`src/rtl/lsu_ctrl.sv`:
```
`default_nettype none
// ============================================================================
// Module      : lsu_ctrl
// Description : Load/store sequencer between the core memory stage and a
//               word-wide data memory with req/gnt/rvalid handshake.
//               Produces byte enables, lane-aligned store data and extended
//               load data. Also detects misaligned accesses and timeouts.
// Revision    : 1.0 - initial release
// ============================================================================
module lsu_ctrl #(
    parameter int DATA_WIDTH     = 32,
    parameter int ADDR_WIDTH     = 32,
    parameter int TIMEOUT_CYCLES = 64
) (
    input  logic                  clk_i,
    input  logic                  rst_ni,
    input  logic                  MemRead_i,
    input  logic                  MemWrite_i,
    input  logic [1:0]            MemType_i,
    input  logic                  MemSign_i,
    input  logic [ADDR_WIDTH-1:0] Addr_i,
    input  logic [DATA_WIDTH-1:0] WriteData_i,
    output logic [DATA_WIDTH-1:0] ReadData_o,
    output logic                  Stall_o,
    output logic                  Done_o,
    output logic                  Misalign_o,
    output logic                  BusErr_o,
    output logic                  MemReq_o,
    output logic                  MemWe_o,
    output logic [ADDR_WIDTH-1:0] MemAddr_o,
    output logic [3:0]            MemBe_o,
    output logic [DATA_WIDTH-1:0] MemWData_o,
    input  logic                  MemGnt_i,
    input  logic                  MemRValid_i,
    input  logic [DATA_WIDTH-1:0] MemRData_i
);

    localparam int c_CNT_W = (TIMEOUT_CYCLES > 1) ? $clog2(TIMEOUT_CYCLES) : 1;
    localparam logic [c_CNT_W-1:0] c_TMO_LAST = c_CNT_W'(TIMEOUT_CYCLES - 1);

    typedef enum logic [1:0] {
        ST_IDLE = 2'd0,
        ST_REQ  = 2'd1,
        ST_WAIT = 2'd2,
        ST_DONE = 2'd3
    } state_t;

    state_t                  r_state;
    state_t                  w_next;

    logic [ADDR_WIDTH-1:0]   r_addr;
    logic [1:0]              r_type;
    logic                    r_sign;
    logic [DATA_WIDTH-1:0]   r_wdata;
    logic                    r_we;
    logic                    r_misalign;
    logic                    r_buserr;
    logic [c_CNT_W-1:0]      r_cnt;
    logic [DATA_WIDTH-1:0]   r_rdata;

    logic                    w_req;
    logic                    w_misalign_in;
    logic                    w_timeout;
    logic                    w_in_req;
    logic [3:0]              w_be;
    logic [DATA_WIDTH-1:0]   w_wdata;
    logic [7:0]              w_byte;
    logic [15:0]             w_half;
    logic [DATA_WIDTH-1:0]   w_load;

    assign w_req     = MemRead_i | MemWrite_i;
    assign w_timeout = (r_cnt == c_TMO_LAST);
    assign w_in_req  = (r_state == ST_REQ);

    // Alignment check on the incoming request (byte accesses never misalign)
    always_comb begin
        w_misalign_in = 1'b0;
        case (MemType_i)
            2'b01:   w_misalign_in = 1'b0;
            2'b10:   w_misalign_in = Addr_i[0];
            default: w_misalign_in = |Addr_i[1:0];
        endcase
    end

    // Byte enables and lane-replicated store data from the latched request
    always_comb begin
        w_be    = 4'b1111;
        w_wdata = r_wdata;
        case (r_type)
            2'b01: begin
                w_be    = 4'b0001 << r_addr[1:0];
                w_wdata = {4{r_wdata[7:0]}};
            end
            2'b10: begin
                w_be    = r_addr[1] ? 4'b1100 : 4'b0011;
                w_wdata = {2{r_wdata[15:0]}};
            end
            default: begin
                w_be    = 4'b1111;
                w_wdata = r_wdata;
            end
        endcase
    end

    // Lane extraction and extension of returning read data (sign=1 zero-extends)
    always_comb begin
        w_byte = MemRData_i[{r_addr[1:0], 3'b000} +: 8];
        w_half = r_addr[1] ? MemRData_i[31:16] : MemRData_i[15:0];
        w_load = MemRData_i;
        case (r_type)
            2'b01:   w_load = r_sign ? {24'h000000, w_byte} : {{24{w_byte[7]}}, w_byte};
            2'b10:   w_load = r_sign ? {16'h0000, w_half} : {{16{w_half[15]}}, w_half};
            default: w_load = MemRData_i;
        endcase
    end

    // State register
    always_ff @(posedge clk_i or negedge rst_ni) begin
        if (!rst_ni) begin
            r_state <= ST_IDLE;
        end else begin
            r_state <= w_next;
        end
    end

    // Next-state logic; a handshake event on the timeout cycle wins
    always_comb begin
        w_next = r_state;
        case (r_state)
            ST_IDLE: begin
                if (w_req) begin
                    w_next = w_misalign_in ? ST_DONE : ST_REQ;
                end
            end
            ST_REQ: begin
                if (MemGnt_i) begin
                    w_next = r_we ? ST_DONE : ST_WAIT;
                end else if (w_timeout) begin
                    w_next = ST_DONE;
                end
            end
            ST_WAIT: begin
                if (MemRValid_i || w_timeout) begin
                    w_next = ST_DONE;
                end
            end
            default: w_next = ST_IDLE;
        endcase
    end

    // Request capture, status flags, timeout counter and load result register
    always_ff @(posedge clk_i or negedge rst_ni) begin
        if (!rst_ni) begin
            r_addr     <= '0;
            r_type     <= 2'b00;
            r_sign     <= 1'b0;
            r_wdata    <= '0;
            r_we       <= 1'b0;
            r_misalign <= 1'b0;
            r_buserr   <= 1'b0;
            r_cnt      <= '0;
            r_rdata    <= '0;
        end else begin
            case (r_state)
                ST_IDLE: begin
                    if (w_req) begin
                        r_addr     <= Addr_i;
                        r_type     <= MemType_i;
                        r_sign     <= MemSign_i;
                        r_wdata    <= WriteData_i;
                        r_we       <= MemWrite_i;
                        r_misalign <= w_misalign_in;
                        r_buserr   <= 1'b0;
                        r_cnt      <= '0;
                    end
                end
                ST_REQ: begin
                    // Saturating so a late grant still leaves WAIT bounded
                    if (!w_timeout) begin
                        r_cnt <= r_cnt + 1'b1;
                    end
                    if (!MemGnt_i && w_timeout) begin
                        r_buserr <= 1'b1;
                    end
                end
                ST_WAIT: begin
                    if (!w_timeout) begin
                        r_cnt <= r_cnt + 1'b1;
                    end
                    if (MemRValid_i) begin
                        r_rdata <= w_load;
                    end else if (w_timeout) begin
                        r_buserr <= 1'b1;
                    end
                end
                default: ;
            endcase
        end
    end

    assign Stall_o    = ((r_state == ST_IDLE) && w_req) || (r_state == ST_REQ) || (r_state == ST_WAIT);
    assign Done_o     = (r_state == ST_DONE);
    assign Misalign_o = Done_o & r_misalign;
    assign BusErr_o   = Done_o & r_buserr;
    assign ReadData_o = r_rdata;

    assign MemReq_o   = w_in_req;
    assign MemWe_o    = w_in_req & r_we;
    assign MemAddr_o  = w_in_req ? {r_addr[ADDR_WIDTH-1:2], 2'b00} : '0;
    assign MemBe_o    = w_in_req ? w_be : 4'b0000;
    assign MemWData_o = w_in_req ? w_wdata : '0;

endmodule
`default_nettype wire

```
`config.mk`:
```
export PLATFORM = ihp-sg13g2
export DESIGN_NAME = lsu_ctrl
export DESIGN_NICKNAME = d
export VERILOG_FILES = /design/src/rtl/lsu_ctrl.sv
export SDC_FILE = /design/constraint.sdc
export NUM_CORES = 1
export LEC_CHECK = 0
export BUFFER_PORTS_ARGS = -buffer_cell sg13g2_buf_1
export CORE_ASPECT_RATIO = 1.25
export CORE_MARGIN = 20
export CORE_UTILIZATION = 45
export DETAILED_ROUTE_END_ITERATION = 16
export MAX_ROUTING_LAYER = Metal4
export PLACE_DENSITY = 0.87
export SLEW_MARGIN = 20
export SYNTH_ARGS = -nofsm -noshare
export SYNTH_HDL_FRONTEND = slang
export SYNTH_SLANG_ARGS = --single-unit
```
`constraint.sdc`:
```
create_clock -name clk_i -period 1 [get_ports clk_i]
set_input_delay 0.2 -clock clk_i [delete_from_list [all_inputs] [get_ports clk_i]]
set_output_delay 0.2 -clock clk_i [all_outputs]
set_load 0.005 [all_outputs]
```
# == After elaboration in Yosys (flattened, before gate mapping) ==
# Index checks and enable logic that the tools add are counted.
# classes
n_eq_ne,15
addsub,1
n_reduce_logical,16
shift,2
muxes,26
bitwise,4
# op_table
op,n
two-way mux 32 bit,4
one-hot mux 32 bit (2 select lines),2
indexed part select 32 x 6 -> 8 bit,1
two-way mux 16 bit,1
two-way mux 6 bit,2
one-hot mux 6 bit (2 select lines),1
two-way mux 2 bit,5
"inequality test 2 bit, second input constant",5
"equality test 2 bit, second input constant",4
two-way mux 4 bit,2
one-hot mux 4 bit (2 select lines),1
"adder 6 x 1 -> 6 bit, second input constant",1
"equality test 2 x 1 -> 1 bit, second input constant",3
"equality test 6 bit, second input constant",1
one-hot mux 2 bit (3 select lines),1
AND reduction 3 bit,2
two-way mux 1 bit,5
AND reduction 5 bit,1
AND reduction 2 bit,2
OR reduction 2 bit,2
"<< shifter 1 x 2 -> 4 bit, first input constant",1
AND 1 bit,3
logical OR 1 bit,3
"inequality test 3 bit, second input constant",1
other kinds (9),10
# word_totals
ff_bits,110
in_bits,105
wordCells,74

# == Logic depth before layout (Yosys ltp) ==
# depth
word_depth,5
ltp_mapped,8

# == Least setup slack after synthesis ==
# Ideal clock, no wire load.
# synth_timing
kind,register -> register
startpoint,register r_addr[1]
endpoint,register r_rdata[10] (netlist: ReadData_o[10])
n_path_buf,2
required_time_ns,0.872
arrival_time_ns,0.849
slack_ns,0.023
synth_period_minus_slack_ns,0.977
stages_incl_launch_ff,7
path_cell_list,dfrbpq_1 buf_4 mux2_1 mux2_1 buf_2 a221oi_1 a21oi_1
# synth_via
elab_chain_cells,3
elab_cells_between_ends,5
classes_between,shift (1); mux (4)
# synth_rtl
element,line,rtl
"start, declared",51,logic [ADDR_WIDTH-1:0] r_addr;
"start signal, assigned",167,r_addr <= Addr_i;
indexed part select 32 x 6 -> 8 bit / two-way mux 16 bit (equally long branches),"107, 108",
"two-way mux 32 bit, on equally long branches","111, 112",
one-hot mux 32 bit (2 select lines) *,110,case (r_type)
"end signal, assigned",191,r_rdata <= w_load;
"end, declared",59,logic [DATA_WIDTH-1:0] r_rdata;
# Mark *: on every way between the ends. The rest lies on a longest branch, timed or not.
# A chain may end at the register's enable or synchronous reset.

# == Worst setup path in the final report ==
# layout_timing
startpoint,register r_type[0]
endpoint,output port MemWData_o[25]
# layout_via
elab_chain_cells,3
elab_cells_between_ends,4
classes_between,eq/ne (2); mux (2)
# layout_rtl
element,line,rtl
"start, declared",52,logic [1:0] r_type;
"start signal, assigned",168,r_type <= MemType_i;
equality test 2 bit / equality test 2 x 1 -> 1 bit (equally long branches),89,case (r_type)
one-hot mux 32 bit (2 select lines) *,89,
two-way mux 32 bit *,211,assign MemWData_o = w_in_req ? w_wdata : '0;
"end, declared",32,"output logic [DATA_WIDTH-1:0] MemWData_o,"
# Marked as above.

==> metrics list <==
* Vias in the first global route: 5558
- Arrival time of the worst setup path: 1130 ps
* GR Util Metal3: 14.1%
- The worst setup path is launched from a flip-flop.
* Placer congestion estimate: 0.737
- After layout, the worst setup slack is -331 ps.
* Iteration count of the initial detailed-routing pass: 4
- The analysis attributes to cell leakage a power of 0.625 uW.
- Most frequent cell after synthesis: sg13g2_dfrbpq_1
- Number of design rule violations left after detail routing: 0
- Hold-fix buffers at CTS: 0
- Number of setup violations in the final report: 170
- In this run, distinct cell masters in the synthesized netlist total 30.
* Most frequently used flop master after synthesis: sg13g2_dfrbpq_1
* Number of nets with antenna violations after detailed routing: 0
- TritonCTS created 17 clock buffers.
- For this design the ratio of total power to cell area is 1580 nW/um^2.
- The number of antenna diodes in the final layout is 0.
- For this run, the total global-route usage over all layers was measured as 13.4%.
* Portion of total power attributed to the clock network: 14.8%
- Net switching is 27.6% of the power.
- Core area: 22800 sq um
- Maximum buffer depth of the clock tree: 2
* Worst Tran Pin Value: 180 ps
- Setup repair after global routing missed its margin: true
- Clock root buffer: sg13g2_buf_8
- Number of standard-cell rows in the floorplan: 44
- After routing the design area is 15400 sq um.
- CTS saw 110 sinks.
- Placed Instance Area: 13000 sq um
- Global route total overflow: 0
- In this run the most used layer during global routing was Metal2.
- Inserted tap cell count: 0
* Drt wl/cell: 31.5 um
- Initial Utilization: 46.8%
* H-Tree Level Count: 4
* Number of placed cells counting well taps: 879
* Sequential group share of total power: 40.6%
- STA classifies the critical path endpoint as an output pin.
* Metal4 Resource Use GR: 0.560%
- Antenna violations before repair: 0
- After technology mapping, the gate count stands at 593.
- The routed design has 29.2 mm of wire.
- Type of the worst min-delay path: in2reg
- Post-route minimum period: 1330 ps
- Global routing consumed, on the Metal2 layer, 25.5% of the routing resources.
- The first global-routing pass estimated 41.0 mm of wire.
* Max-slew violation total from the final report: 0
- The worst setup path is of the reg2out kind.
- Compared with the post-synthesis result, the final layout area differs by 44.4%.
- Violations in the final reports: fanout limit, setup timing
- In this run the biggest area consumer among cell types represents 50.4% of the synthesized area.
- Detailed placement ended at an HPWL of 21.4 mm.
- During I/O placement, the number of pins put on the boundary was 211.
* Port Buf Inserts: 208
* Required time at the worst-slack endpoint: 800 ps
- At the later pin of the worst-skew pair, clock insertion delay measures 300 ps.
* Library cell with the largest summed area after synthesis: sg13g2_dfrbpq_1
- Final Cycle Share: 133%
* Full die area: 37800 sq um
* Final total power: 24400 uW
- Detailed-route vias per instance: 6.10
- Number of vias after detailed routing: 5657
* Synth warn: 1
- Sorting the synthesized cells by area gives the leading types as sg13g2_dfrbpq_1 50%, sg13g2_mux2_1 14%, sg13g2_nand2_1 4.9%, sg13g2_a21oi_1 4.6%, sg13g2_and2_1 3.6%.
- The flow ran to the end, but the final reports show violations.
- Highest achievable clock rate: 0.751 GHz
- Share of the core filled with cells in the final layout: 67.6%
- Sequential fraction of the synthesis area: 50.4%
- Post-route insts no fill: 928
- After the first detailed-routing iteration, the DRC count stood at 423.
* Die Width: 178 um
* Max-cap violations: 0
- Hold violation total from the final report: 0
- Post-synthesis sequential element count: 110
* Net Switching: 6730 uW
- Counting instances in the post-synthesis netlist gives the leading cell types as 110 x sg13g2_dfrbpq_1, 81 x sg13g2_mux2_1, 72 x sg13g2_nand2_1, 54 x sg13g2_a21oi_1, 43 x sg13g2_and2_1.
* Pins over their fanout limit: 1
- In this run, the combinational gates consume 44.6% of the power.
* Int Power: 17700 uW
- Setup clock skew after layout: 3.81 ps
- Clock-pin slew reported for the worst setup and hold paths after clock tree synthesis: 30 ps
- Max rail drop VDD: 0.0460 V
- Along the worst path, the maximum fanout reaches 8.
- For this run, the post-layout net count is 1033.
- Headroom to the max-slew limit: 92.8%
* TritonCTS clock tree: built
* Post-synthesis instance area: 10700 sq um
- Maximum number of pins on one net before global-route repair: 17
- Mean instance size in the synthesized netlist: 18.0 sq um
* Fraction of layout instances using a drive strength above 1: 26.7%
- The floorplan step set the die height to 212 um.
-- critical path, cell delays in order, from the launching register on --
cell,delay (ps)
sg13g2_dfrbpq_2,220
sg13g2_buf_8,100
sg13g2_buf_16,70
sg13g2_mux2_1,160
sg13g2_o21ai_1,120
sg13g2_nor2_1,60
sg13g2_buf_1,90
-- per-stage QoR --
stage / hold WS (ps) / worst slack, ps / TNS, ps
6_report: 91.2 / -331 / -21050
3_3_place_gp: 291 / -78.8 / -3780
3_5_place_dp: 292 / -122 / -6770
5_1_grt: 59.7 / -402 / -31260
4_1_cts: 64.3 / -318 / -18770
2_1_floorplan: 266 / 23.1 / 0
-- routing by layer --
metal | up-vias | wire length [um]
Metal5 | - | 0
Metal4 | 0 | 1970
Metal3 | 268 | 11800
Metal2 | 2580 | 15400
Metal1 | 2809 | -
-- path summary, 6_finish.rpt --
kind                            slack, ps  cells past startpoint              to             from
worst max-delay path                 -330                      6  MemWData_o[25]        r_type[0]
worst min-delay path                   90                      2     r_wdata[13]  WriteData_i[13]
worst max register to register       -150                      7   ReadData_o[4]        r_type[0]
worst min register to register        300                      2  ReadData_o[10]   ReadData_o[10]
max in group asynchronous             490                      4   ReadData_o[9]           rst_ni
min in group asynchronous             270                      3     r_wdata[24]           rst_ni
-- power groups by stage --
stage | registers [uW] | clock network (uW) | logic (uW)
after floorplan | 9500 | 0 | 5330
after global placement | 9790 | 0 | 7700
after detailed placement | 9850 | 0 | 7950
after CTS | 9860 | 3650 | 9860
after global routing | 10100 | 3830 | 11600
final | 9910 | 3610 | 10900
-- flip-flops by register name (all words and copies together), names as in the netlist --
register	cells
ReadData_o	32
r_addr	32
r_wdata	32
r_cnt	6
r_state	2
r_type	2
r_buserr	1
r_misalign	1
r_sign	1
r_we	1
-- placed cells by master (no fill, tap or decap), types with 14 or more instances in the layout --
cell type / Yosys / final
sg13g2_and2_1: 43 / 42
sg13g2_a22oi_1: 21 / 21
sg13g2_a21oi_2: 0 / 14
sg13g2_buf_8: 15 / 37
sg13g2_o21ai_1: 19 / 19
sg13g2_a21oi_1: 54 / 40
sg13g2_mux2_1: 81 / 81
sg13g2_nand3_1: 21 / 21
sg13g2_a221oi_1: 18 / 18
sg13g2_buf_16: 0 / 41
sg13g2_nand2b_1: 31 / 30
sg13g2_nor2_1: 33 / 30
sg13g2_buf_1: 9 / 199
sg13g2_nand2_1: 72 / 46
sg13g2_dfrbpq_1: 110 / 105
sg13g2_buf_2: 24 / 99
sg13g2_nand2_2: 0 / 26
-- layout make-up --
type,count,area [sq um]
Fill cell,1004,7400
Sequential cell,110,5400
Multi-Input combinational cell,420,4760
Timing Repair Buffer,367,4440
Clock buffer,17,749
Inverter,10,63.5
Tie cell,2,14.5
Clock inverter,2,10.9
-- logic make-up (layout without fill, tap and decap cells) --
logic type	count (synthesis)	count (layout)	share of synthesized area (%)
AO/OA/AOI/OAI	112	112	10.8
XOR/XNOR	2	2	0.271
buffers and inverters	62	396	7.02
flip-flops	110	110	50.4
multiplexers	81	81	13.7
other	1	2	0.0679
AND/OR/NAND/NOR	225	225	17.7
-- what timing repair did --
action,in CTS,in global routing
gates resized for setup,173,69
gates cloned,0,0
endpoints found under the setup margin,150,176
pin swaps,72,20
setup buffers,26,10
Power figures use the tool's default switching activity.
